This design was run with modified .lib files in place of the original ASAP7 PDK's. Gate delays, capacitances and power were changed (see the excerpt below), so these are not the results of the original ASAP7. The PDK's .lef, .gds and wire RC files are unchanged.

**src/rtl/addsub_bcd_serial_ctrl.sv**
```systemverilog
// rtl/addsub_bcd_serial_ctrl.sv - bit-serial signed 4-bit add/sub with sign-magnitude BCD result
module addsub_bcd_serial_ctrl #(
    parameter bit CLR_ON_ACCEPT = 1'b0
) (
    input  logic       clk,
    input  logic       rst_n,
    input  logic       in_valid,
    output logic       in_ready,
    input  logic [3:0] a,
    input  logic [3:0] b,
    input  logic       sub,
    output logic       out_valid,
    input  logic       out_ready,
    output logic [8:0] out,
    output logic       busy
);

    typedef enum logic [2:0] {
        S_IDLE = 3'd0,
        S_ADD  = 3'd1,
        S_MAG  = 3'd2,
        S_ADJ  = 3'd3,
        S_HOLD = 3'd4
    } state_t;

    state_t     state_q, state_d;
    logic [4:0] a1_q, a1_d;
    logic [4:0] b1_q, b1_d;
    logic [4:0] m_q, m_d;
    logic [4:0] mag_q, mag_d;
    logic       carry_q, carry_d;
    logic       s_q, s_d;
    logic [2:0] idx_q, idx_d;
    logic [8:0] out_q, out_d;
    logic       out_valid_q, out_valid_d;

    logic       fa_x;
    logic       fa_y;
    logic       fa_sum;
    logic       fa_cout;
    logic       mag_x;
    logic       bcd_fix;
    logic [4:0] mag_adj;

    // The single shared full-adder cell; its inputs are steered per state.
    always_comb begin
        fa_x    = a1_q[idx_q];
        fa_y    = b1_q[idx_q];
        fa_sum  = fa_x ^ fa_y ^ carry_q;
        fa_cout = (fa_x & fa_y) | (fa_x & carry_q) | (fa_y & carry_q);
        mag_x   = m_q[idx_q] ^ s_q;
        bcd_fix = mag_q[4] | (mag_q[3] & (mag_q[2] | mag_q[1]));
        mag_adj = bcd_fix ? (mag_q + 5'd6) : mag_q;
    end

    always_comb begin
        state_d     = state_q;
        a1_d        = a1_q;
        b1_d        = b1_q;
        m_d         = m_q;
        mag_d       = mag_q;
        carry_d     = carry_q;
        s_d         = s_q;
        idx_d       = idx_q;
        out_d       = out_q;
        out_valid_d = out_valid_q;

        case (state_q)
            S_IDLE: begin
                if (in_valid) begin
                    a1_d    = {a[3], a};
                    b1_d    = {5{sub}} ^ {b[3], b};
                    carry_d = sub;
                    idx_d   = 3'd0;
                    m_d     = 5'd0;
                    mag_d   = 5'd0;
                    state_d = S_ADD;
                end
            end
            S_ADD: begin
                m_d[idx_q] = fa_sum;
                carry_d    = fa_cout;
                if (idx_q == 3'd4) begin
                    // Final carry is dropped: the 5-bit sum wraps, and its MSB is the sign.
                    s_d     = fa_sum;
                    carry_d = fa_sum;
                    idx_d   = 3'd0;
                    state_d = S_MAG;
                end else begin
                    idx_d = idx_q + 3'd1;
                end
            end
            S_MAG: begin
                // Conditional two's-complement negate: invert with s, add s as initial carry.
                mag_d[idx_q] = mag_x ^ carry_q;
                carry_d      = mag_x & carry_q;
                if (idx_q == 3'd3) begin
                    mag_d[4] = mag_x & carry_q;
                    idx_d    = 3'd0;
                    state_d  = S_ADJ;
                end else begin
                    idx_d = idx_q + 3'd1;
                end
            end
            S_ADJ: begin
                out_d       = {s_q, 3'b000, mag_adj};
                out_valid_d = 1'b1;
                state_d     = S_HOLD;
            end
            S_HOLD: begin
                if (out_ready) begin
                    out_valid_d = 1'b0;
                    state_d     = S_IDLE;
                    if (CLR_ON_ACCEPT) begin
                        out_d = 9'h000;
                    end
                end
            end
            default: begin
                state_d = S_IDLE;
            end
        endcase
    end

    always_ff @(posedge clk or negedge rst_n) begin
        if (!rst_n) begin
            state_q     <= S_IDLE;
            a1_q        <= 5'd0;
            b1_q        <= 5'd0;
            m_q         <= 5'd0;
            mag_q       <= 5'd0;
            carry_q     <= 1'b0;
            s_q         <= 1'b0;
            idx_q       <= 3'd0;
            out_q       <= 9'h000;
            out_valid_q <= 1'b0;
        end else begin
            state_q     <= state_d;
            a1_q        <= a1_d;
            b1_q        <= b1_d;
            m_q         <= m_d;
            mag_q       <= mag_d;
            carry_q     <= carry_d;
            s_q         <= s_d;
            idx_q       <= idx_d;
            out_q       <= out_d;
            out_valid_q <= out_valid_d;
        end
    end

    assign in_ready  = (state_q == S_IDLE);
    assign busy      = (state_q != S_IDLE);
    assign out_valid = out_valid_q;
    assign out       = out_q;

endmodule

```
**config.mk**
```make
export PLATFORM = asap7
export DESIGN_NAME = addsub_bcd_serial_ctrl
export DESIGN_NICKNAME = d
export VERILOG_FILES = /design/src/rtl/addsub_bcd_serial_ctrl.sv
export SDC_FILE = /design/constraint.sdc
export NUM_CORES = 1
export LEC_CHECK = 0
export BUFFER_PORTS_ARGS = -buffer_cell BUFx3_ASAP7_75t_R
export CAP_MARGIN = 10
export CORE_MARGIN = 1
export CORE_UTILIZATION = 53
export CORNER = TC
export DETAILED_ROUTE_END_ITERATION = 10
export PLACE_DENSITY = 0.75
export SYNTH_ARGS = -nofsm -noshare
export SYNTH_HDL_FRONTEND = slang
export SYNTH_SLANG_ARGS = --single-unit
export TC_NLDM_LIB_FILES = /design/modified/asap7sc7p5t_AO_RVT_TT_nldm_211120.lib /design/modified/asap7sc7p5t_INVBUF_RVT_TT_nldm_220122.lib /design/modified/asap7sc7p5t_OA_RVT_TT_nldm_211120.lib /design/modified/asap7sc7p5t_SIMPLE_RVT_TT_nldm_211120.lib /design/modified/asap7sc7p5t_SEQ_RVT_TT_nldm_220123.lib
```
**constraint.sdc**
```tcl
# times in ps, capacitances in fF
create_clock -name clk -period 510 [get_ports clk]
set_input_delay 0 -clock clk [delete_from_list [all_inputs] [get_ports clk]]
set_output_delay 0 -clock clk [all_outputs]
set_load 10 [all_outputs]
```
**asap7_excerpts/config.mk**
```make
# From asap7/config.mk (excerpt)
# The design's config.mk overrides what is set with ?=.
export DONT_USE_CELLS          = *x1p*_ASAP7* *xp*_ASAP7*
export DONT_USE_CELLS          += SDF* ICG*
export IO_PLACER_H             ?= M4
export IO_PLACER_V             ?= M5
export PLACE_DENSITY ?= 0.60
export MIN_ROUTING_LAYER       ?= M2
export MIN_CLK_ROUTING_LAYER   ?= M4
export MAX_ROUTING_LAYER       ?= M7
```
**asap7_excerpts/tech.lef**
```lef
# From asap7/lef/asap7_tech_1x_201209.lef (excerpt)
LAYER M1
  TYPE ROUTING ;
  DIRECTION VERTICAL ;
  PITCH 0.036 ;
  WIDTH 0.018 ;
END M1
LAYER M2
  TYPE ROUTING ;
  DIRECTION HORIZONTAL ;
  WIDTH 0.018 ;
  PITCH 0.045 0.036 ;
END M2
LAYER M3
  TYPE ROUTING ;
  DIRECTION VERTICAL ;
  PITCH 0.036 ;
  WIDTH 0.018 ;
END M3
LAYER M4
  TYPE ROUTING ;
  DIRECTION HORIZONTAL ;
  PITCH 0.048 ;
  WIDTH 0.024 ;
END M4
LAYER M5
  TYPE ROUTING ;
  DIRECTION VERTICAL ;
  PITCH 0.048 ;
  WIDTH 0.024 ;
END M5
LAYER M6
  TYPE ROUTING ;
  DIRECTION HORIZONTAL ;
  PITCH 0.064 ;
  WIDTH 0.032 ;
END M6
LAYER M7
  TYPE ROUTING ;
  DIRECTION VERTICAL ;
  PITCH 0.064 ;
  WIDTH 0.032 ;
  TYPE ROUTING ;
  DIRECTION VERTICAL ;
END M7
# From asap7/lef/asap7sc7p5t_28_R_1x_220121a.lef (excerpt)
SITE asap7sc7p5t
  CLASS CORE ;
  SIZE 0.054 BY 0.270 ;
END asap7sc7p5t
```
**asap7_excerpts/setRC.tcl**
```tcl
# From asap7/setRC.tcl (excerpt)
# Resistance in kohm and capacitance in fF, per um of wire. Final timing uses extracted values instead.
set_layer_rc -layer M2 -resistance 4.62311E-02 -capacitance 1.84542E-01
set_layer_rc -layer M3 -resistance 3.63251E-02 -capacitance 1.53955E-01
set_layer_rc -layer M4 -resistance 2.03083E-02 -capacitance 1.89434E-01
set_layer_rc -layer M5 -resistance 1.93005E-02 -capacitance 1.71593E-01
set_layer_rc -layer M6 -resistance 1.18619E-02 -capacitance 1.76146E-01
set_layer_rc -layer M7 -resistance 1.25311E-02 -capacitance 1.47030E-01
set_wire_rc -signal -resistance 3.23151E-02 -capacitance 1.73323E-01
set_wire_rc -clock -resistance 5.13971E-02 -capacitance 1.44549E-01
```
**asap7_excerpts/modified/cells.lib**
```liberty
/* modified .lib (not the original values) */
/* An excerpt, not the whole library; the values are the modified ones that the flow read. It holds,
   for a selection of cell families, the type with the most total area after synthesis of run 1. It
   also covers part of the worst setup path after layout of run 1. Some of that path's arcs have
   their delay table, with only the index points near the path's slews and loads. Where several
   tables fit an arc's edges, the slowest sets its delay; tables that set no delay on this path are
   left out. Further tables are examples, with their first few index points only. Units and nominal
   conditions, the same in each file, are given once. Everything else is left out. */
/* /design/modified/asap7sc7p5t_AO_RVT_TT_nldm_211120.lib (modified) */
library (asap7sc7p5t_AO_RVT_TT_nldm_211120) {
  delay_model : table_lookup;
  capacitive_load_unit (1,ff);
  leakage_power_unit : "1pW";
  time_unit : "1ps";
  voltage_unit : "1V";
  nom_voltage : 0.7;
  lu_table_template (delay_template_7x7_x1) {
    variable_1 : input_net_transition;
    variable_2 : total_output_net_capacitance;
  }
  power_lut_template (power_template_7x7_x1) {
    variable_1 : input_transition_time;
    variable_2 : total_output_net_capacitance;
  }
  cell (AO21x1_ASAP7_75t_R) {
    area : 0.08748;
    leakage_power () {
      value : 77.6531;
    }
    pin (Y) {
      direction : output;
      function : "(A1 * A2) + (B)";
      max_capacitance : 46.08;
      internal_power () {
        related_pin : "B";
        when : "(!A1 * !A2)";
        rise_power (power_template_7x7_x1) {
          index_1 ("5, 10, 20");
          index_2 ("0.72, 1.44, 2.88");
          values ( \
            "0.110168, 0.114587, 0.118205", \
            "0.105634, 0.109803, 0.113554", \
            "0.101191, 0.104705, 0.109438" \
          );
        }
      }
    }
    pin (A1) {
      direction : input;
      capacitance : 0.522663;
      rise_capacitance : 0.522663;
      fall_capacitance : 0.51463;
    }
    pin (A2) {
      direction : input;
      capacitance : 0.535819;
      rise_capacitance : 0.535819;
      fall_capacitance : 0.535433;
    }
    pin (B) {
      direction : input;
      capacitance : 0.536493;
      rise_capacitance : 0.530639;
      fall_capacitance : 0.536493;
    }
  }
  cell (AO221x1_ASAP7_75t_R) {
    area : 0.1458;
    pin (Y) {
      direction : output;
      function : "(A1 * A2) + (B1 * B2) + (C)";
      max_capacitance : 46.08;
      timing () {
        related_pin : "A1";
        timing_sense : positive_unate;
        timing_type : combinational;
        when : "(A2 * !B1 * !B2 * !C)";
        cell_rise (delay_template_7x7_x1) {
          index_1 ("80, 160, 320");
          index_2 ("0.72, 1.44");
          values ( \
            "53.2117, 57.6335", \
            "68.3962, 72.7913", \
            "88.8198, 93.8628" \
          );
        }
      }
    }
    pin (A1) {
      direction : input;
      capacitance : 0.443595;
      rise_capacitance : 0.437026;
      fall_capacitance : 0.443595;
    }
    pin (A2) {
      direction : input;
      capacitance : 0.41135;
      rise_capacitance : 0.409268;
      fall_capacitance : 0.41135;
    }
    pin (B1) {
      direction : input;
      capacitance : 0.486766;
      rise_capacitance : 0.486586;
      fall_capacitance : 0.486766;
    }
    pin (B2) {
      direction : input;
      capacitance : 0.455857;
      rise_capacitance : 0.455857;
      fall_capacitance : 0.450641;
    }
    pin (C) {
      direction : input;
      capacitance : 0.452759;
      rise_capacitance : 0.446737;
      fall_capacitance : 0.452759;
    }
  }
}
/* /design/modified/asap7sc7p5t_INVBUF_RVT_TT_nldm_220122.lib (modified) */
library (asap7sc7p5t_INVBUF_RVT_TT_nldm_211120) {
  lu_table_template (delay_template_7x7_x1) {
    variable_1 : input_net_transition;
    variable_2 : total_output_net_capacitance;
  }
  cell (BUFx2_ASAP7_75t_R) {
    area : 0.0729;
    leakage_power () {
      value : 137.79;
    }
    pin (Y) {
      direction : output;
      function : "A";
      max_capacitance : 92.16;
    }
    pin (A) {
      direction : input;
      capacitance : 0.400709;
      rise_capacitance : 0.400709;
      fall_capacitance : 0.400672;
    }
  }
  cell (BUFx6f_ASAP7_75t_R) {
    area : 0.1458;
    pin (Y) {
      direction : output;
      function : "A";
      max_capacitance : 184.32;
      timing () {
        related_pin : "A";
        timing_sense : positive_unate;
        timing_type : combinational;
        cell_rise (delay_template_7x7_x1) {
          index_1 ("40, 80, 160");
          index_2 ("2.88, 5.76");
          values ( \
            "38.301, 42.1456", \
            "48.8363, 52.8614", \
            "62.6594, 67.1178" \
          );
        }
      }
    }
    pin (A) {
      direction : input;
      capacitance : 0.902153;
      rise_capacitance : 0.901267;
      fall_capacitance : 0.902153;
    }
  }
  cell (INVx1_ASAP7_75t_R) {
    area : 0.04374;
    leakage_power () {
      value : 43.485;
    }
    pin (Y) {
      direction : output;
      function : "!A";
      max_capacitance : 46.08;
      timing () {
        related_pin : "A";
        timing_sense : negative_unate;
        timing_type : combinational;
        cell_rise (delay_template_7x7_x1) {
          index_1 ("5, 10, 20");
          index_2 ("0.72, 1.44, 2.88");
          values ( \
            "10.2917, 14.6635, 23.2075", \
            "12.962, 17.3077, 25.7962", \
            "17.2739, 22.7502, 31.5353" \
          );
        }
      }
    }
    pin (A) {
      direction : input;
      capacitance : 0.51454;
      rise_capacitance : 0.51454;
      fall_capacitance : 0.514307;
    }
  }
}
/* /design/modified/asap7sc7p5t_OA_RVT_TT_nldm_211120.lib (modified) */
library (asap7sc7p5t_OA_RVT_TT_nldm_211120) {
  lu_table_template (delay_template_7x7_x1) {
    variable_1 : input_net_transition;
    variable_2 : total_output_net_capacitance;
  }
  power_lut_template (power_template_7x7_x1) {
    variable_1 : input_transition_time;
    variable_2 : total_output_net_capacitance;
  }
  cell (OA211x2_ASAP7_75t_R) {
    area : 0.11664;
    pin (Y) {
      direction : output;
      function : "(A1 * B * C) + (A2 * B * C)";
      max_capacitance : 92.16;
      timing () {
        related_pin : "B";
        timing_sense : positive_unate;
        timing_type : combinational;
        when : "(A1 * A2 * C)";
        cell_fall (delay_template_7x7_x1) {
          index_1 ("20, 40");
          index_2 ("1.44, 2.88, 5.76");
          values ( \
            "34.9181, 38.4183, 44.0155", \
            "41.5232, 44.9771, 50.6185" \
          );
        }
      }
    }
    pin (A1) {
      direction : input;
      capacitance : 0.517378;
      rise_capacitance : 0.51211;
      fall_capacitance : 0.517378;
    }
    pin (A2) {
      direction : input;
      capacitance : 0.547922;
      rise_capacitance : 0.54765;
      fall_capacitance : 0.547922;
    }
    pin (B) {
      direction : input;
      capacitance : 0.417441;
      rise_capacitance : 0.417441;
      fall_capacitance : 0.410802;
    }
    pin (C) {
      direction : input;
      capacitance : 0.428721;
      rise_capacitance : 0.428721;
      fall_capacitance : 0.419607;
    }
  }
  cell (OA21x2_ASAP7_75t_R) {
    area : 0.10206;
    leakage_power () {
      value : 131.588;
    }
    pin (Y) {
      direction : output;
      function : "(A1 * B) + (A2 * B)";
      max_capacitance : 92.16;
      internal_power () {
        related_pin : "B";
        when : "(!A1 * A2)";
        rise_power (power_template_7x7_x1) {
          index_1 ("5, 10, 20");
          index_2 ("1.44, 2.88, 5.76");
          values ( \
            "0.226554, 0.237502, 0.24861", \
            "0.221724, 0.232342, 0.243734", \
            "0.216266, 0.221182, 0.233554" \
          );
        }
      }
    }
    pin (A1) {
      direction : input;
      capacitance : 0.587965;
      rise_capacitance : 0.579974;
      fall_capacitance : 0.587965;
    }
    pin (A2) {
      direction : input;
      capacitance : 0.619984;
      rise_capacitance : 0.618959;
      fall_capacitance : 0.619984;
    }
    pin (B) {
      direction : input;
      capacitance : 0.607013;
      rise_capacitance : 0.607013;
      fall_capacitance : 0.599018;
    }
  }
}
/* /design/modified/asap7sc7p5t_SIMPLE_RVT_TT_nldm_211120.lib (modified) */
library (asap7sc7p5t_SIMPLE_RVT_TT_nldm_211120) {
  lu_table_template (delay_template_7x7_x1) {
    variable_1 : input_net_transition;
    variable_2 : total_output_net_capacitance;
  }
  cell (AND3x1_ASAP7_75t_R) {
    area : 0.08748;
    leakage_power () {
      value : 114.866;
    }
    pin (Y) {
      direction : output;
      function : "(A * B * C)";
      max_capacitance : 46.08;
      timing () {
        related_pin : "A";
        timing_sense : positive_unate;
        timing_type : combinational;
        cell_rise (delay_template_7x7_x1) {
          index_1 ("5, 10");
          index_2 ("0.72, 1.44, 2.88");
          values ( \
            "32.1977, 37.7578, 47.2667", \
            "34.1025, 39.7322, 49.1318" \
          );
        }
      }
    }
    pin (A) {
      direction : input;
      capacitance : 0.465906;
      rise_capacitance : 0.465391;
      fall_capacitance : 0.465906;
    }
    pin (B) {
      direction : input;
      capacitance : 0.436882;
      rise_capacitance : 0.436882;
      fall_capacitance : 0.42747;
    }
    pin (C) {
      direction : input;
      capacitance : 0.436309;
      rise_capacitance : 0.436309;
      fall_capacitance : 0.426029;
    }
  }
  cell (NAND2x1_ASAP7_75t_R) {
    area : 0.08748;
    leakage_power () {
      value : 81.1996;
    }
    pin (Y) {
      direction : output;
      function : "(!A) + (!B)";
      max_capacitance : 46.08;
      timing () {
        related_pin : "A";
        timing_sense : negative_unate;
        timing_type : combinational;
        cell_fall (delay_template_7x7_x1) {
          index_1 ("20, 40, 80");
          index_2 ("0.72, 1.44");
          values ( \
            "15.4232, 19.0543", \
            "19.1725, 23.6482", \
            "23.6135, 29.7437" \
          );
        }
      }
    }
    pin (A) {
      direction : input;
      capacitance : 0.970379;
      rise_capacitance : 0.970379;
      fall_capacitance : 0.934892;
    }
    pin (B) {
      direction : input;
      capacitance : 0.970524;
      rise_capacitance : 0.969066;
      fall_capacitance : 0.970524;
    }
  }
  cell (NOR2x1_ASAP7_75t_R) {
    area : 0.08748;
    leakage_power () {
      value : 54.1614;
    }
    pin (Y) {
      direction : output;
      function : "(!A * !B)";
      max_capacitance : 46.08;
      timing () {
        related_pin : "A";
        timing_sense : negative_unate;
        timing_type : combinational;
        cell_rise (delay_template_7x7_x1) {
          index_1 ("5, 10, 20");
          index_2 ("0.72, 1.44, 2.88");
          values ( \
            "7.69181, 10.017, 14.5977", \
            "8.93795, 11.2815, 15.886", \
            "10.9165, 13.5242, 18.1535" \
          );
        }
      }
    }
    pin (A) {
      direction : input;
      capacitance : 0.991346;
      rise_capacitance : 0.954106;
      fall_capacitance : 0.991346;
    }
    pin (B) {
      direction : input;
      capacitance : 1.00701;
      rise_capacitance : 1.00701;
      fall_capacitance : 1.00456;
    }
  }
  cell (OR3x1_ASAP7_75t_R) {
    area : 0.08748;
    leakage_power () {
      value : 58.284;
    }
    pin (Y) {
      direction : output;
      function : "(A) + (B) + (C)";
      max_capacitance : 46.08;
    }
    pin (A) {
      direction : input;
      capacitance : 0.461377;
      rise_capacitance : 0.461377;
      fall_capacitance : 0.459741;
    }
    pin (B) {
      direction : input;
      capacitance : 0.431388;
      rise_capacitance : 0.42256;
      fall_capacitance : 0.431388;
    }
    pin (C) {
      direction : input;
      capacitance : 0.431611;
      rise_capacitance : 0.421959;
      fall_capacitance : 0.431611;
    }
  }
  cell (OR4x1_ASAP7_75t_R) {
    area : 0.10206;
    pin (Y) {
      direction : output;
      function : "(A) + (B) + (C) + (D)";
      max_capacitance : 46.08;
      timing () {
        related_pin : "C";
        timing_sense : positive_unate;
        timing_type : combinational;
        cell_fall (delay_template_7x7_x1) {
          index_1 ("10, 20");
          index_2 ("2.88, 5.76");
          values ( \
            "62.4865, 76.9419", \
            "65.1312, 79.6004" \
          );
        }
      }
    }
    pin (A) {
      direction : input;
      capacitance : 0.465016;
      rise_capacitance : 0.465016;
      fall_capacitance : 0.462148;
    }
    pin (B) {
      direction : input;
      capacitance : 0.430447;
      rise_capacitance : 0.422038;
      fall_capacitance : 0.430447;
    }
    pin (C) {
      direction : input;
      capacitance : 0.427266;
      rise_capacitance : 0.418883;
      fall_capacitance : 0.427266;
    }
    pin (D) {
      direction : input;
      capacitance : 0.442441;
      rise_capacitance : 0.432738;
      fall_capacitance : 0.442441;
    }
  }
  cell (TIEHIx1_ASAP7_75t_R) {
    area : 0.04374;
    leakage_power () {
      value : 0.5261;
    }
    pin (H) {
      direction : output;
      function : "1";
    }
  }
  cell (XNOR2x1_ASAP7_75t_R) {
    area : 0.17496;
    leakage_power () {
      value : 137.085;
    }
    pin (Y) {
      direction : output;
      function : "(A * B) + (!A * !B)";
      max_capacitance : 46.08;
      timing () {
        related_pin : "A";
        timing_sense : negative_unate;
        timing_type : combinational;
        when : "!B";
        cell_rise (delay_template_7x7_x1) {
          index_1 ("20, 40, 80");
          index_2 ("2.88, 5.76, 11.52");
          values ( \
            "35.5561, 52.7278, 86.3113", \
            "45.57, 62.7101, 96.1094", \
            "60.0847, 82.036, 116.609" \
          );
        }
      }
    }
    pin (A) {
      direction : input;
      capacitance : 1.3676;
      rise_capacitance : 1.33772;
      fall_capacitance : 1.3676;
    }
    pin (B) {
      direction : input;
      capacitance : 1.36472;
      rise_capacitance : 1.3549;
      fall_capacitance : 1.36472;
    }
  }
}
/* /design/modified/asap7sc7p5t_SEQ_RVT_TT_nldm_220123.lib (modified) */
library (asap7sc7p5t_SEQ_RVT_TT_nldm_220123) {
  lu_table_template (delay_template_7x7) {
    variable_1 : input_net_transition;
    variable_2 : total_output_net_capacitance;
  }
  power_lut_template (passive_power_template_7x1) {
    variable_1 : input_transition_time;
  }
  cell (DFFASRHQNx1_ASAP7_75t_R) {
    area : 0.37908;
    leakage_power () {
      value : 178.904;
    }
    pin (QN) {
      direction : output;
      function : "IQN";
      max_capacitance : 46.08;
      timing () {
        related_pin : "CLK";
        timing_sense : non_unate;
        timing_type : rising_edge;
        cell_rise (delay_template_7x7) {
          index_1 ("20, 40, 80");
          index_2 ("2.88, 5.76, 11.52");
          values ( \
            "96.0286, 115.35, 148.64", \
            "103.665, 122.992, 156.249", \
            "114.492, 133.818, 167.099" \
          );
        }
      }
    }
    pin (CLK) {
      direction : input;
      capacitance : 0.370319;
      rise_capacitance : 0.370319;
      fall_capacitance : 0.368877;
      internal_power () {
        when : "(!D * !RESETN * !SETN * !QN)";
        rise_power (passive_power_template_7x1) {
          index_1 ("5, 10");
          values ( \
            "0.453924, 0.448984" \
          );
        }
      }
    }
    pin (D) {
      direction : input;
      capacitance : 0.449343;
      rise_capacitance : 0.449343;
      fall_capacitance : 0.447004;
    }
    pin (RESETN) {
      direction : input;
      capacitance : 0.591832;
      rise_capacitance : 0.591832;
      fall_capacitance : 0.589859;
    }
    pin (SETN) {
      direction : input;
      capacitance : 0.86356;
      rise_capacitance : 0.861792;
      fall_capacitance : 0.86356;
    }
    ff (IQN,IQNN) {
      clear : "!SETN";
      clocked_on : "CLK";
      next_state : "!D";
      preset : "!RESETN";
    }
  }
}
```
The following results are with the modified .lib, not the original.
# Word level (Yosys, flattened, before mapping)
# Index checks and enable logic that the tools add are counted.
# word_totals
register_bits	34
output_inout_bits	12
inputBits	13
# op_classes
n_bitwise	14
muxes	29
n_eq_ne	10
n_reduce_logical	14
n_addsub	2
n_lt_le_gt_ge	2
# op_table
operator	n
$mux W3	7
$pmux W5 S2	2
$pmux W3 S5	1
$reduce_and A2 Y1	6
$bwmux W5	2
$mux W5	2
$bmux W1 S3	3
$eq A3 B2 Y1 const B	3
$pmux W3 S3	1
$mux W1	8
$ne A2 B2 Y1 const B	4
$eq A3 B3 Y1 const B	2
$reduce_bool A2 Y1	3
$reduce_bool A3 Y1	2
$add A5 B3 Y5 const B	1
$and A1 B1 Y1	5
$xor A5 B5 Y5	1
$lt A3 B4 Y1 const B	1
$or A1 B1 Y1	4
$reduce_and A4 Y1	1
$xor A1 B1 Y1	4
$add A3 B1 Y3 const B	1
$demux W1 S3	1
$eq A3 B1 Y1 const B	1
other kinds (5)	5

# Depth between registers and ports, before layout
# Gate-level depths: netlist of run 1.
# depth
ltp_word	7
depth_mapped	8
ltp_nobuf	6

# Least setup slack after synthesis of run 1
# Ideal clock, no wire load.
# synth_path
path_type	register -> register
start	register state_q[2]
end	register mag_q[3]
setup_time_ps	11.3
period_less_slack_ps	411.9
n_path_buf	4
stages_incl_launch_ff	9
arrival_ps	400.5
required_time_ps	498.7
slack_ps	98.1
path_cell_list	DFFASRHQNx1 BUFx3 AND3x1 BUFx3 AND2x2 BUFx2 NOR2x1 AO32x1 BUFx6f
# synth_between
elab_chain_cells	3
elab_cells_between_ends	6
# synth_rtl
element	line_no	source
from (decl)	26	state_t state_q, state_d;
from (signal assigned)	138	state_q <= state_d;
$logic_not A3 Y1 (*)	n/a	
via in_ready	8	output logic in_ready,
$ne A2 B2 Y1 (no source line) / $reduce_bool A2 Y1 (equally long branches)	n/a	
$reduce_and A2 Y1 (no source line)	n/a	
to (signal assigned)	142	mag_q <= mag_d;
to (decl)	30	logic [4:0] mag_q, mag_d;
# The timed path passes the listed nets; every way through them passes the cells marked *.
# A chain may end at the register's enable or synchronous reset.

# Worst setup path in the final report of run 1
# layout_path
start	register idx_q[1]
end	register carry_q
# layout_between
elab_chain_cells	7
elab_cells_between_ends	18
# layout_rtl
element	line_no	source
from (decl)	33	logic [2:0] idx_q, idx_d;
from (signal assigned)	145	idx_q <= idx_d;
$bmux W1 S3, on equally long branches	47, 48	
$mux W1, on equally long branches	47, 48	
$and A1 B1 Y1	50	fa_cout = (fa_x & fa_y) | (fa_x & carry_q) | (fa_y & carry_q);
$or A1 B1 Y1 (2 in a row)	50	
$mux W1	83	if (idx_q == 3'd4) begin
$pmux W1 S3 (*)	68	case (state_q)
to (signal assigned)	143	carry_q <= carry_d;
to (decl)	31	logic carry_q, carry_d;
# Mark *: on every way between the ends. The rest lies on a longest branch, timed or not. The select of a mux whose other input is x is not followed.

# Cells and area after synthesis of run 1, for the excerpt's cell types
# synth_cell_usage
cell	n	total_area_um2
DFFASRHQNx1	33	12.510
OA21x2	14	1.429
AO21x1	16	1.400
NAND2x1	16	1.400
AND3x1	15	1.312
INVx1	29	1.268
BUFx2	16	1.166
OR3x1	10	0.875
NOR2x1	9	0.787
OA211x2	5	0.583
XNOR2x1	3	0.525
BUFx6f	3	0.437
OR4x1	2	0.204
AO221x1	1	0.146
TIEHIx1	1	0.044
types not in the excerpt (19)	60	6.765
all cells	233	30.851

# Slew, load and delay along the final worst setup path of run 1
# Loads are pin plus wire capacitance. Wire resistance can move a delay away from a plain table lookup.
# layout_launch
path_type	register -> register
launch_clock_arrival_ps	78.2
# layout_path_arcs
cell	arc	edge_in_out	wire_delay_in_ps	input_transition_ps	load_cap_fF	arc_delay_ps
DFFASRHQNx1	CLK->QN	rise->rise	0.0	43.4	9.42	144.4
BUFx6f	A->Y	rise->rise	1.4	133.9	5.01	61.1
NAND2x1	A->Y	rise->fall	0.8	24.4	0.78	16.5
OA211x2	B->Y	fall->fall	0.1	22.6	0.47	33.4
OR4x1	C->Y	fall->fall	0.0	10.6	3.05	63.3
XNOR2x1	A->Y	fall->rise	0.4	40.2	4.82	56.9
AO221x1	A1->Y	rise->rise	0.2	80.4	0.49	51.9
# layout_capture
arrival_ps	508.7
required_time_ps	571.1
slack_ps	62.5

The following results are with the modified .lib, not the original.
==> out/summary.log, run 1 <==
INFO  status         status=complete, no violations
INFO  synth          synth_area_leaders=DFFASRHQNx1 41%, OA21x2 4.6%, AO21x1 4.5%, NAND2x1 4.5%, AND3x1 4.3%
INFO  synth          ys_top_cells_by_count=33 x DFFASRHQNx1, 29 x INVx1, 16 x AO21x1, 16 x BUFx2, 16 x NAND2x1
INFO  power_and_ir_drop cellLeakagePower=21.4nW
INFO  synth          synth_cell_types=34
INFO  sta            final.period_utilization=87.7%
INFO  synth          synth.yosys.seq_area_share=40.5%
INFO  routing        drt-pass1-iter-count=3
INFO  floorplanning  placement_rows=27
INFO  cells_and_area antennaDiodeCount=0
INFO  routing        route.m4.wl=48µm
INFO  synth          asyncSetResetFlopFracSynth=100%
INFO  clock_network  ctsHtreeMaxLevel=2
INFO  worst_hold_path holdCritPathClass=in -> reg
INFO  synth          synth.avg_cell_area=0.132µm²
INFO  critical_path  cp.arrival=509ps
INFO  global_routing grt.total_usage=8.23%
INFO  synth          synth_area_leader_cell=DFFASRHQNx1
INFO  sta            finalClockSkew=6.91ps
INFO  critical_path  crit_path_max_fanout=13
INFO  routing        route.detailed.drc=0
INFO  cells_and_area final_cell_area=37.6µm²
INFO  placement      numPortBuffers=21
INFO  critical_path  worstSetupPathType=reg -> reg
INFO  synth          ys.flop_type=DFFASRHQNx1
INFO  global_routing grt-ovfl-total=0
INFO  routing        dr_wl_m3=305µm
INFO  sta            hold_ws=9.06ps
INFO  synth          synthDominantCellAreaShare=40.5%
INFO  critical_path  setup.worst_path.end_class=register
INFO  synth          mappedNetlistArea=30.9µm²
INFO  floorplanning  die_area=92.7µm²
INFO  floorplanning  die_x=9.63µm
INFO  clock_network  clock_tree.root_cell=BUFx2
INFO  global_routing global_route_wire_length_before_repair=943µm
INFO  clock_network  clock_pin_transition_on_the_worst_setup_and_hold_timing_paths=44ps
INFO  critical_path  crit_slowest_cell=DFFASRHQNx1
INFO  critical_path  path_cells=BUFx6f > NAND2x1 > OA211x2 > OR4x1 > XNOR2x1 > AO221x1
INFO  sta            setup_violations=0
INFO  global_routing grt_max_degree=34
INFO  sta            finalHoldViolCount=0
INFO  cells_and_area area_added_between_synthesis_and_finish=21.7%
INFO  placement      postPlaceCellArea=34.2µm²
INFO  critical_path  worst_ep_required_time=571ps
INFO  clock_network  tritoncts=built
INFO  power_and_ir_drop power_per_cell_area=17,300nW/µm²
INFO  placement      place_congestion=0.500
INFO  routing        drt-m2-wl=199µm
INFO  routing        drt_iter0_drc=48
INFO  floorplanning  initial_core_util=56.0%
INFO  sta            slew_viol_final=0
INFO  sta            layout_min_cycle_time=448ps
INFO  floorplanning  design.core.area=55.1µm²
INFO  synth          post_synth_inst_count=233
INFO  synth          yosys.cell_count.top_type=DFFASRHQNx1
INFO  global_routing first_global_vias=2,051
INFO  job            timing.max_cap.violations=0
INFO  clock_network  clock_tree.buffer_depth=2
INFO  sta            relSlewSlack=41.8%
INFO  floorplanning  ioPinCount=25
INFO  clock_network  clock_sink_count=33
INFO  routing        wirelength_per_cell=1.56µm
INFO  clock_network  cts_inserted_buffers=5
INFO  cells_and_area drive_gt1_share=37.1%
INFO  critical_path  worst_setup_path_start_kind=register
INFO  placement      post-dp-hpwl=374µm
INFO  sta            max_clock_freq=2230MHz
INFO  clock_network  clkLatencyLatePin=78ps
INFO  sta            tightestPinTransition=186ps
INFO  critical_path  critical_path_buf_inv_count=1
INFO  routing        detail_route.vias_per_cell=6.16
INFO  sta            finalSetupTns=0ps
INFO  clock_network  post_cts.resized_instances=0
INFO  routing        drt.antenna.violating_nets=0
INFO  sta            rsz0062_at_grt=false
INFO  routing        routed_wirelength=573µm
INFO  synth          yosys_warnings=1
INFO  critical_path  critical-path-top-delay-family=flip-flops
INFO  power_and_ir_drop max-vdd-ir-drop=0.00316V
INFO  floorplanning  die_height=9.63µm
INFO  routing        route.vias.total=2,262
INFO  critical_path  critical-path-max-stage-delay=144ps
INFO  synth          ys_seq_elements=33
INFO  cells_and_area num-nets-final=325
## cells in the final DEF, fill, tap and decap left out
cell / netlist / layout
BUFx2: 16 / 42
DFFASRHQNx1: 33 / 33
TIEHIx1: 1 / 33
INVx1: 29 / 29
BUFx3: 3 / 21
NAND2x1: 16 / 16
AO21x1: 16 / 16
AND3x1: 15 / 15
OA21x2: 14 / 14
AND2x2: 12 / 12
OR3x1: 10 / 10
NOR2x1: 9 / 9
OAI21x1: 8 / 8
AND4x1: 6 / 6
AOI21x1: 6 / 6
OA211x2: 5 / 5
OR2x2: 4 / 4
AO32x1: 4 / 4
XNOR2x2: 3 / 3
INVx2: 2 / 3
XNOR2x1: 3 / 3
TIELOx1: 1 / 3
BUFx6f: 3 / 3
XOR2x2: 2 / 2
OR4x1: 2 / 2
OA31x2: 2 / 2
BUFx4f: 1 / 2
AND2x4: 1 / 1
AND5x1: 1 / 1
AO222x2: 1 / 1
AO22x1: 1 / 1
NOR3x1: 1 / 1
AO221x1: 1 / 1
OA22x2: 1 / 1
## power breakdown
group	switching, mW	total [mW]	internal (mW)	leakage (nW)
registers	0.0324	0.235	0.202	3.43
clock network	0.0221	0.0498	0.0277	0.664
logic	0.171	0.364	0.193	17.3
## state kept, by name, summed over array words and instances, names as in the netlist
name and cells:
carry_q 1, state_q 3, m_q 5, b1_q 4, s_q 1, mag_q 5, idx_q 3, out 6
out_valid 1, a1_q 4
## metrics by stage
stage          util (%)  total power [mW]  setup WS [ps]  instances
2_1_floorplan         -             0.548           98.1        267
3_3_place_gp       62.1             0.579           77.5        322
3_5_place_dp       62.1             0.582           70.6        322
4_1_cts            68.1             0.647           67.9        367
5_1_grt            68.1             0.669           52.7        367
6_report           68.1             0.649           62.5        367
## cells by family after synthesis
logic type                after synthesis  synth area share, %
and+or+nand+nor                        77                 22.7
AOI/OAI and AO/OA                      59                 21.2
buffers and inverters                  54                 10.9
other                                   2                0.284
xor gates and xnor gates                8                 4.30
DFF                                    33                 40.5
## worst register-to-register path: stages (launching register included)
cell and delay [ps]:
DFFASRHQNx1 144, BUFx6f 63, NAND2x1 17, OA211x2 34
OR4x1 63, XNOR2x1 57, AO221x1 52
## what timing repair did
action,CTS,global route
hold buffers,37,0
setup buffers,0,0
endpoints found under the hold margin,45,0
## routing by layer
layer / global-route usage [%] / share of wire [%] / vias to the layer above
M7: 0 / 0 / -
M6: 0 / 0 / 0
M5: 2.84 / 3.5 / 0
M4: 2.63 / 8.4 / 18
M3: 17.4 / 53 / 118
M2: 17.2 / 35 / 1239
M1: - / - / 887
## path summary, 6_finish.rpt
kind,cells past startpoint,from,slack (ps),endpoint
min in group asynchronous,4,rst_n,23,a1_q[0]
worst min-delay path,5,sub,9,b1_q[3]
max in group asynchronous,4,rst_n,440,out[4]
worst min register to register,1,out[2],72,out[2]
worst max-delay path,6,idx_q[1],62,carry_q
worst max register to register,6,idx_q[1],62,carry_q
## area by class of cell
cell class	count	area (µm²)
repair buffers	61	4.97
multi-input cells	144	14.9
inverters	31	1.39
tie cells	36	1.57
clock inverters	1	0.0583
well taps	54	1.57
fillers	294	17.6
flip-flops and latches	33	12.5
clock buffers	7	0.598
(Power assumes the default switching activity.)
==> run 2, diff against run 1 <==
--- a/config.mk
+++ b/config.mk
@@ -5,13 +5,14 @@
 export SDC_FILE = /design/constraint.sdc
 export NUM_CORES = 1
 export LEC_CHECK = 0
+export ABC_AREA = 1
 export BUFFER_PORTS_ARGS = -buffer_cell BUFx3_ASAP7_75t_R
 export CAP_MARGIN = 10
 export CORE_MARGIN = 1
 export CORE_UTILIZATION = 53
 export CORNER = TC
 export DETAILED_ROUTE_END_ITERATION = 10
-export PLACE_DENSITY = 0.75
+export PLACE_DENSITY = 0.74
 export SYNTH_ARGS = -nofsm -noshare
 export SYNTH_HDL_FRONTEND = slang
 export SYNTH_SLANG_ARGS = --single-unit
==> constraint.sdc (replaced) <==
# times in ps, capacitances in fF
create_clock -name clk -period 500 [get_ports clk]
set_input_delay 0 -clock clk [delete_from_list [all_inputs] [get_ports clk]]
set_output_delay 0 -clock clk [all_outputs]
set_load 10 [all_outputs]
The following results are with the modified .lib, not the original.
==> run 2 against run 1 <==
Against the previous run:
- worst hold slack worse by 5.3 ps
- count of clock-buffer cells in the layout is 1 lower
- combinational power is 4% higher
- non-clock buffer count is 5 lower
- final cell count is 9.3% higher
- synthesized cell count is 12% higher
- flip-flop and latch count stayed put
- utilization is 3.5 points lower
- critical endpoint is now mag_q[3]
==> out/summary.log, run 2 <==
INFO  status         status=complete, no violations [unchanged]
INFO  power_and_ir_drop cellLeakagePower=20.8nW [was 21.4 nW]
INFO  routing        route.detailed.drc=0 [unchanged]
INFO  power_and_ir_drop gate_power_share=57.1% [was 56.1%]
INFO  clock_network  cts_inserted_buffers=5 [unchanged]
INFO  synth          yosys_warnings=1 [unchanged]
INFO  routing        routed_wirelength=575µm [was 573 µm]
INFO  clock_network  clock_tree.buffer_depth=2 [unchanged]
INFO  clock_network  cts_hold_repair.buffers=34 [was 37]
INFO  synth          post_synth_inst_count=261 [was 233]
INFO  placement      numPortBuffers=21 [unchanged]
INFO  routing        drt.antenna.violating_nets=0 [unchanged]
INFO  floorplanning  die_area=98.6µm² [was 92.7 µm²]
INFO  cells_and_area area_added_between_synthesis_and_finish=19.7% [was 21.7%]
INFO  global_routing first_global_vias=2,143 [was 2,051]
INFO  routing        wirelength_per_cell=1.43µm [was 1.56 µm]
INFO  clock_network  cts_post_setup_buffers_inserted=0 [unchanged]
INFO  synth          ys.flop_type=DFFASRHQNx1 [unchanged]
INFO  sta            rsz0062_at_grt=false [unchanged]
INFO  global_routing grt_max_degree=34 [unchanged]
INFO  power_and_ir_drop power.clock.fraction=7.3% [was 7.7%]
INFO  power_and_ir_drop total_switching_power=0.272mW [was 0.226 mW]
INFO  clock_network  clock_sink_count=33 [unchanged]
INFO  power_and_ir_drop power.internal=0.392mW [was 0.423 mW]
INFO  critical_path  worst_setup_path_start_kind=register [unchanged]
INFO  clock_network  clkLatencyLatePin=79ps [was 78 ps]
INFO  synth          ys_top_cells_by_count=57 x NOR2x1, 39 x INVx1, 33 x DFFASRHQNx1 [was 33 x DFFASRHQNx1, 29 x INVx1, 16 x AO21x1, 16 x BUFx2, 16 x NAND2x1]
INFO  clock_network  post_cts.resized_instances=0 [unchanged]
INFO  cells_and_area num-nets-final=355 [was 325]
INFO  synth          synth.yosys.seq_area_share=37.5% [was 40.5%]
INFO  sta            slew_viol_final=0 [unchanged]
INFO  floorplanning  die_height=9.93µm [was 9.63 µm]
INFO  synth          synth.avg_cell_area=0.128µm² [was 0.132 µm²]
INFO  power_and_ir_drop switching_share=41.0% [was 34.8%]
INFO  cells_and_area final.fill_count=329 [was 294]
INFO  synth          asyncSetResetFlopFracSynth=100% [unchanged]
INFO  sta            final.period_utilization=84.7% [was 87.7%]
INFO  routing        detail_route.vias_per_cell=5.83 [was 6.16]
INFO  sta            max_clock_freq=2360MHz [was 2230 MHz]
INFO  critical_path  crit_path_max_fanout=9 [was 13]
INFO  global_routing global_route_wire_length_before_repair=976µm [was 943 µm]
INFO  floorplanning  placement_rows=29 [was 27]
INFO  synth          mappedNetlistArea=33.3µm² [was 30.9 µm²]
INFO  sta            relSlewSlack=40.2% [was 41.8%]
INFO  worst_hold_path holdCritPathClass=in -> reg [unchanged]
INFO  global_routing grt-ovfl-total=0 [unchanged]
INFO  power_and_ir_drop power.share.sequential=35.5% [was 36.2%]
INFO  synth          synth_cell_types=32 [was 34]
INFO  sta            layout_min_cycle_time=423ps [was 448 ps]
INFO  power_and_ir_drop max-vdd-ir-drop=0.00336V [was 0.00316 V]
INFO  cells_and_area layout.cells.most_common=NOR2x1 [was BUFx2]
INFO  sta            finalHoldViolCount=0 [unchanged]
INFO  job            timing.max_cap.violations=0 [unchanged]
INFO  cells_and_area drive_gt1_share=25.9% [was 37.1%]
INFO  synth          synth_area_leader_cell=DFFASRHQNx1 [unchanged]
INFO  routing        route.vias.total=2,338 [was 2,262]
INFO  clock_network  ctsHtreeMaxLevel=2 [unchanged]
INFO  placement      post-dp-hpwl=419µm [was 374 µm]
INFO  synth          synth_area_leaders=DFFASRHQNx1 38%, NOR2x1 15%, OAI21x1 8.4%, AO21x1 6.0%, NOR3x1 5.8% [was DFFASRHQNx1 41%, OA21x2 4.6%, AO21x1 4.5%, NAND2x1 4.5%, AND3x1 4.3%]
INFO  cells_and_area mostFrequentLayoutCells=57 x NOR2x1, 39 x INVx1, 39 x BUFx2, 33 x DFFASRHQNx1, 33 x TIEHIx1 [was 42 x BUFx2, 33 x DFFASRHQNx1, 33 x TIEHIx1, 29 x INVx1, 21 x BUFx3]
INFO  synth          yosys.cell_count.top_type=NOR2x1 [was DFFASRHQNx1]
INFO  placement      place_congestion=0.534 [was 0.500]
INFO  global_routing grt.total_usage=7.66% [was 8.23%]
INFO  routing        drt_iter0_drc=25 [was 48]
INFO  cells_and_area largest_register_ffs=6 [unchanged]
INFO  critical_path  worstSetupPathType=reg -> reg [unchanged]
INFO  floorplanning  design.core.area=61.7µm² [was 55.1 µm²]
INFO  routing        drt-pass1-iter-count=4 [was 3]
INFO  power_and_ir_drop power_per_cell_area=16,600nW/µm² [was 17,300 nW/µm²]
INFO  sta            finalSetupTns=0ps [unchanged]
INFO  floorplanning  die_x=9.93µm [was 9.63 µm]
INFO  synth          synthDominantCellAreaShare=37.5% [was 40.5%]
INFO  floorplanning  initial_core_util=54.0% [was 56.0%]
INFO  clock_network  clock_pin_transition_on_the_worst_setup_and_hold_timing_paths=48ps [was 44 ps]
INFO  power_and_ir_drop p_total=0.664mW [was 0.649 mW]
INFO  cells_and_area antennaDiodeCount=0 [unchanged]
INFO  critical_path  reg2reg_depth=8 [was 6]
INFO  synth          ys_seq_elements=33 [unchanged]
INFO  critical_path  worst_ep_required_time=555ps [was 571 ps]
INFO  critical_path  cp.arrival=479ps [was 509 ps]
INFO  sta            finalClockSkew=7.08ps [was 6.91 ps]
INFO  sta            tightestPinTransition=191ps [was 186 ps]
INFO  clock_network  clock_tree.root_cell=BUFx2 [unchanged]
INFO  critical_path  setup.worst_path.end_class=register [unchanged]
INFO  sta            setup_violations=0 [unchanged]
INFO  worst_hold_path min_delay_path_depth=5 [unchanged]
INFO  clock_network  tritoncts=built [unchanged]
INFO  floorplanning  ioPinCount=25 [unchanged]
[run 2: changes by cell type in the layout (fill, tap and decap cells not counted), sizes merged, moves of 4 or more]
cell | before | now
NOR2 | 9 | 59
OAI21 | 8 | 24
AND4 | 6 | 0
NAND2 | 16 | 8
AO21 | 16 | 23
NOR3 | 1 | 12
OA211 | 5 | 1
AND3 | 15 | 6
INV | 32 | 49
AND2 | 13 | 3
BUF | 68 | 62
OA21 | 14 | 4
[run 2: power by group through the flow]
stage	sequential, mW	combinational [mW]	clock (mW)
floorplan	0.225	0.356	0
global placement	0.241	0.353	0
detailed placement	0.242	0.356	0
CTS	0.236	0.378	0.0490
global route	0.239	0.395	0.0512
finish	0.236	0.379	0.0488
[run 2: worst max-delay path: stages, from the launching register on]
cell and delay [ps]:
DFFASRHQNx1 155, INVx3 76, NOR2x1 27, OAI21x1 15, AOI21x1 23, NOR3x1 21, NOR3x1 20, OR2x2 46
OAI21x1 13
[run 2: metrics by stage]
step | utilization, % | std cells | worst slack (ps) | area, µm² | hold slack [ps]
3_5_place_dp | 59.6 | 359 | 86.6 | 36.8 | 19.2
6_report | 64.6 | 401 | 76.6 | 39.9 | 3.79
5_1_grt | 64.6 | 401 | 63.8 | 39.9 | 0.000881
3_3_place_gp | 59.6 | 359 | 95.8 | 36.8 | 18.9
2_1_floorplan | - | 295 | 94.1 | 34.8 | -29.0
4_1_cts | 64.6 | 401 | 79.6 | 39.9 | 2.05
[run 2: final cells by class]
type	count	area [µm²]	area share [%]
Timing Repair Buffer	56	4.46	11.2
Clock inverter	2	0.160	0.402
Inverter	47	2.26	5.66
Tap cell	58	1.69	4.24
Sequential cell	33	12.5	31.3
Tie cell	36	1.57	3.95
Multi-Input combinational cell	163	16.8	42.0
Clock buffer	6	0.481	1.21
[run 2: worst paths after layout]
kind | start | to | slack (ps)
setup / recovery | idx_q[0] | mag_q[3] | 77
hold / removal | b[0] | b1_q[0] | 4
setup reg to reg | idx_q[0] | mag_q[3] | 77
hold reg to reg | out[2] | out[2] | 76
max in group asynchronous | rst_n | m_q[3] | 439
min in group asynchronous | rst_n | b1_q[2] | 16
[run 2: cell families after synthesis]
logic type	Yosys count	share of synthesized area [%]
xor+xnor	5	2.41
compound gates	59	18.7
flops	33	37.5
simple gates	99	29.2
buf+inv	63	11.9
other cells	2	0.262
[run 2: per-layer routing]
metal	GRT usage [%]	wire length, µm	up-vias
M1	-	-	936
M2	16.8	222	1286
M3	16.0	298	97
M4	2.27	38	19
M5	2.07	16	0
M6	0	0	0
M7	0	0	-
==> run 3, diff against run 2 <==
--- a/config.mk
+++ b/config.mk
@@ -12,7 +12,7 @@
 export CORE_UTILIZATION = 53
 export CORNER = TC
 export DETAILED_ROUTE_END_ITERATION = 10
-export PLACE_DENSITY = 0.74
+export PLACE_DENSITY = 0.77
 export SYNTH_ARGS = -nofsm -noshare
 export SYNTH_HDL_FRONTEND = slang
 export SYNTH_SLANG_ARGS = --single-unit
==> constraint.sdc (replaced) <==
# times in ps, capacitances in fF
create_clock -name clk -period 370 [get_ports clk]
set_input_delay 0 -clock clk [delete_from_list [all_inputs] [get_ports clk]]
set_output_delay 0 -clock clk [all_outputs]
set_load 10 [all_outputs]
The following results are with the modified .lib, not the original.
==> run 3 against run 2 <==
Against the previous run:
- the flow now finishes with violations (negative setup slack)
- die area stayed put
- utilization is 4.6 points higher
- sequential share of layout area is 2.1 points lower
- final cell count is 4.2% higher
- global-route usage is 0.24 points higher
- cell area is 7.1% higher
- largest cell class unchanged
- highest routed layer unchanged
==> out/summary.log, run 3 (synthesis results as in run 2) <==
INFO  sta            relSlewSlack=43.3% [was 40.2%]
INFO  clock_network  clock_sink_count=33 [unchanged]
INFO  placement      post-dp-hpwl=428µm [was 419 µm]
INFO  cells_and_area num-nets-final=372 [was 355]
INFO  placement      place_congestion=0.505 [was 0.534]
INFO  critical_path  crit_path_frequent_cell=NOR2x1
INFO  floorplanning  die_area=98.6µm² [unchanged]
INFO  cells_and_area fin_util=69.2% [was 64.6%]
INFO  clock_network  ctsHtreeMaxLevel=2 [unchanged]
INFO  cells_and_area antennaDiodeCount=0 [unchanged]
INFO  sta            slew_viol_final=0 [unchanged]
INFO  sta            max_clock_freq=2700MHz [was 2360 MHz]
INFO  critical_path  critical_path_buf_inv_count=2 [was 1]
INFO  sta            tightestPinTransition=182ps [was 191 ps]
INFO  routing        drt.antenna.violating_nets=0 [unchanged]
INFO  critical_path  worstSetupPathType=reg -> reg [unchanged]
INFO  floorplanning  ioPinCount=25 [unchanged]
INFO  critical_path  setup.worst_path.end_class=register [unchanged]
INFO  status         status=finished, violations left [was complete, no violations]
INFO  routing        detail_route.vias_per_cell=5.69 [was 5.83]
INFO  critical_path  path_cells=BUFx6f > BUFx6f > NOR3x1 > NOR3x1 > NOR2x1 > NOR2x1 > NOR2x1 > OA21x2 > OAI21x1 > NAND2x1 [was INVx3 > NOR2x1 > OAI21x1 > AOI21x1 > NOR3x1 > NOR3x1 > OR2x2 > OAI21x1]
INFO  sta            finalClockSkew=5.99ps [was 7.08 ps]
INFO  routing        drt-pass1-iter-count=3 [was 4]
INFO  global_routing first_global_vias=2,321 [was 2,143]
INFO  floorplanning  initial_core_util=54.0% [unchanged]
INFO  clock_network  clock_tree.root_cell=BUFx2 [unchanged]
INFO  sta            finalHoldViolCount=0 [unchanged]
INFO  placement      postPlaceCellArea=38.6µm² [was 36.8 µm²]
INFO  floorplanning  die_x=9.93µm [unchanged]
INFO  routing        route.detailed.drc=0 [unchanged]
INFO  global_routing global_route_wire_length_before_repair=1010µm [was 976 µm]
INFO  sta            rsz0062_at_grt=true [was false]
INFO  power_and_ir_drop cellLeakagePower=25.7nW [was 20.8 nW]
INFO  routing        route.vias.total=2,380 [was 2,338]
INFO  cells_and_area area_added_between_synthesis_and_finish=28.2% [was 19.7%]
INFO  status         failing_checks=negative setup slack
INFO  global_routing grt_max_degree=34 [unchanged]
INFO  routing        routed_wirelength=603µm [was 575 µm]
INFO  floorplanning  placement_rows=29 [unchanged]
INFO  power_and_ir_drop power_per_cell_area=23,100nW/µm² [was 16,600 nW/µm²]
INFO  routing        drt_iter0_drc=22 [was 25]
INFO  sta            postLayoutSetupSlackWorst=-0.291ps [was 76.6 ps]
INFO  critical_path  crit_path_max_fanout=5 [was 9]
INFO  job            timing.max_cap.violations=0 [unchanged]
INFO  cells_and_area drive_gt1_share=31.1% [was 25.9%]
INFO  global_routing grt-ovfl-total=0 [unchanged]
INFO  floorplanning  die_height=9.93µm [unchanged]
INFO  placement      numPortBuffers=21 [unchanged]
INFO  critical_path  worst_ep_required_time=422ps [was 555 ps]
INFO  cells_and_area final_cell_area=42.7µm² [was 39.9 µm²]
INFO  critical_path  worst_setup_path_start_kind=register [unchanged]
INFO  critical_path  critical-path-max-stage-delay=131ps [was 155 ps]
INFO  floorplanning  design.core.area=61.7µm² [unchanged]
INFO  worst_hold_path holdCritPathClass=in -> reg [unchanged]
INFO  clock_network  clock_tree.buffer_depth=2 [unchanged]
INFO  sta            setup_violations=1 [was 0]
INFO  cells_and_area mostFrequentLayoutCells=53 x NOR2x1, 40 x BUFx2, 38 x INVx1, 33 x DFFASRHQNx1, 33 x TIEHIx1 [was 57 x NOR2x1, 39 x INVx1, 39 x BUFx2, 33 x DFFASRHQNx1, 33 x TIEHIx1]
INFO  critical_path  critical-path-top-delay-family=flip-flops [unchanged]
INFO  critical_path  crit_slowest_cell=DFFASRHQNx1 [unchanged]
INFO  clock_network  cts_inserted_buffers=5 [unchanged]
INFO  clock_network  clkLatencyLatePin=77ps [was 79 ps]
INFO  critical_path  cp.arrival=422ps [was 479 ps]
INFO  sta            final.period_utilization=100% [was 84.7%]
INFO  clock_network  clock_pin_transition_on_the_worst_setup_and_hold_timing_paths=43ps [was 48 ps]
INFO  clock_network  tritoncts=built [unchanged]
INFO  cells_and_area layout.cells.most_common=NOR2x1 [unchanged]
INFO  cells_and_area largest_register_ffs=6 [unchanged]
INFO  global_routing grt.total_usage=7.90% [was 7.66%]
INFO  routing        wirelength_per_cell=1.44µm [was 1.43 µm]
INFO  sta            layout_min_cycle_time=370ps [was 423 ps]
INFO  power_and_ir_drop p_total=0.987mW [was 0.664 mW]
INFO  sta            finalSetupTns=-0.291ps [was 0 ps]
INFO  power_and_ir_drop max-vdd-ir-drop=0.00505V [was 0.00336 V]
## run 3: cell count changes in the layout (fill, tap and decap cells not counted), sizes merged
cell / previous run / this run
BUF: 62 / 79
## run 3: cell type report
type                    count  area [µm²]
clock inverters             1      0.0729
repair buffers             72        6.79
tie cells                  36        1.57
well taps                  58        1.69
clock buffers               7       0.554
flip-flops and latches     33        12.5
fillers                   322        19.0
multi-input cells         163        17.1
inverters                  47        2.38
repair inverters            1      0.0437
## run 3: path summary, 6_finish.rpt
check                      cells past startpoint     start  slack, ps          to
max in group asynchronous                      4     rst_n        309      m_q[1]
hold reg to reg                                1    out[2]         75      out[2]
setup reg to reg                              10  idx_q[0]       -0.3      m_q[4]
hold / removal                                 5      b[0]          9     b1_q[0]
min in group asynchronous                      4     rst_n         17  state_q[0]
setup / recovery                              10  idx_q[0]       -0.3      m_q[4]
## run 3: tightest hold or removal path, cell delays in order
cell,delay (ps)
BUFx2,20
BUFx3,25
XNOR2x2,35
OAI21x1,8
BUFx2,27
## run 3: power breakdown
group / total, mW / internal [mW] / switching (mW)
Combinational: 0.610 / 0.300 / 0.309
Clock: 0.0656 / 0.0350 / 0.0306
Sequential: 0.312 / 0.269 / 0.0428
## run 3: repair_timing
action | 4_1_cts | 5_1_grt
resized for setup | 4 | 6
gates cloned | 0 | 1
setup buffers | 3 | 1
setup endpoints to repair | 6 | 12
pin swaps | 6 | 12
endpoints found under the hold margin | 47 | 0
hold buffers | 34 | 0
## run 3: per-stage QoR
stage | worst slack (ps) | instances | hold WS [ps]
finish | -0.291 | 418 | 9.04
global route | -7.93 | 418 | 2.85
global placement | 5.69 | 371 | 19.0
CTS | 0.0786 | 416 | 3.23
floorplan | 5.78 | 295 | -29.0
detailed placement | -4.51 | 371 | 19.5
## run 3: metal layers
metal | vias to the layer above | GRT usage (%) | wire [µm]
M3 | 96 | 18.2 | 330
M1 | 970 | - | -
M4 | 18 | 2.44 | 45
M7 | - | 0 | 0
M6 | 0 | 0 | 0
M5 | 0 | 1.73 | 13
M2 | 1296 | 15.6 | 213
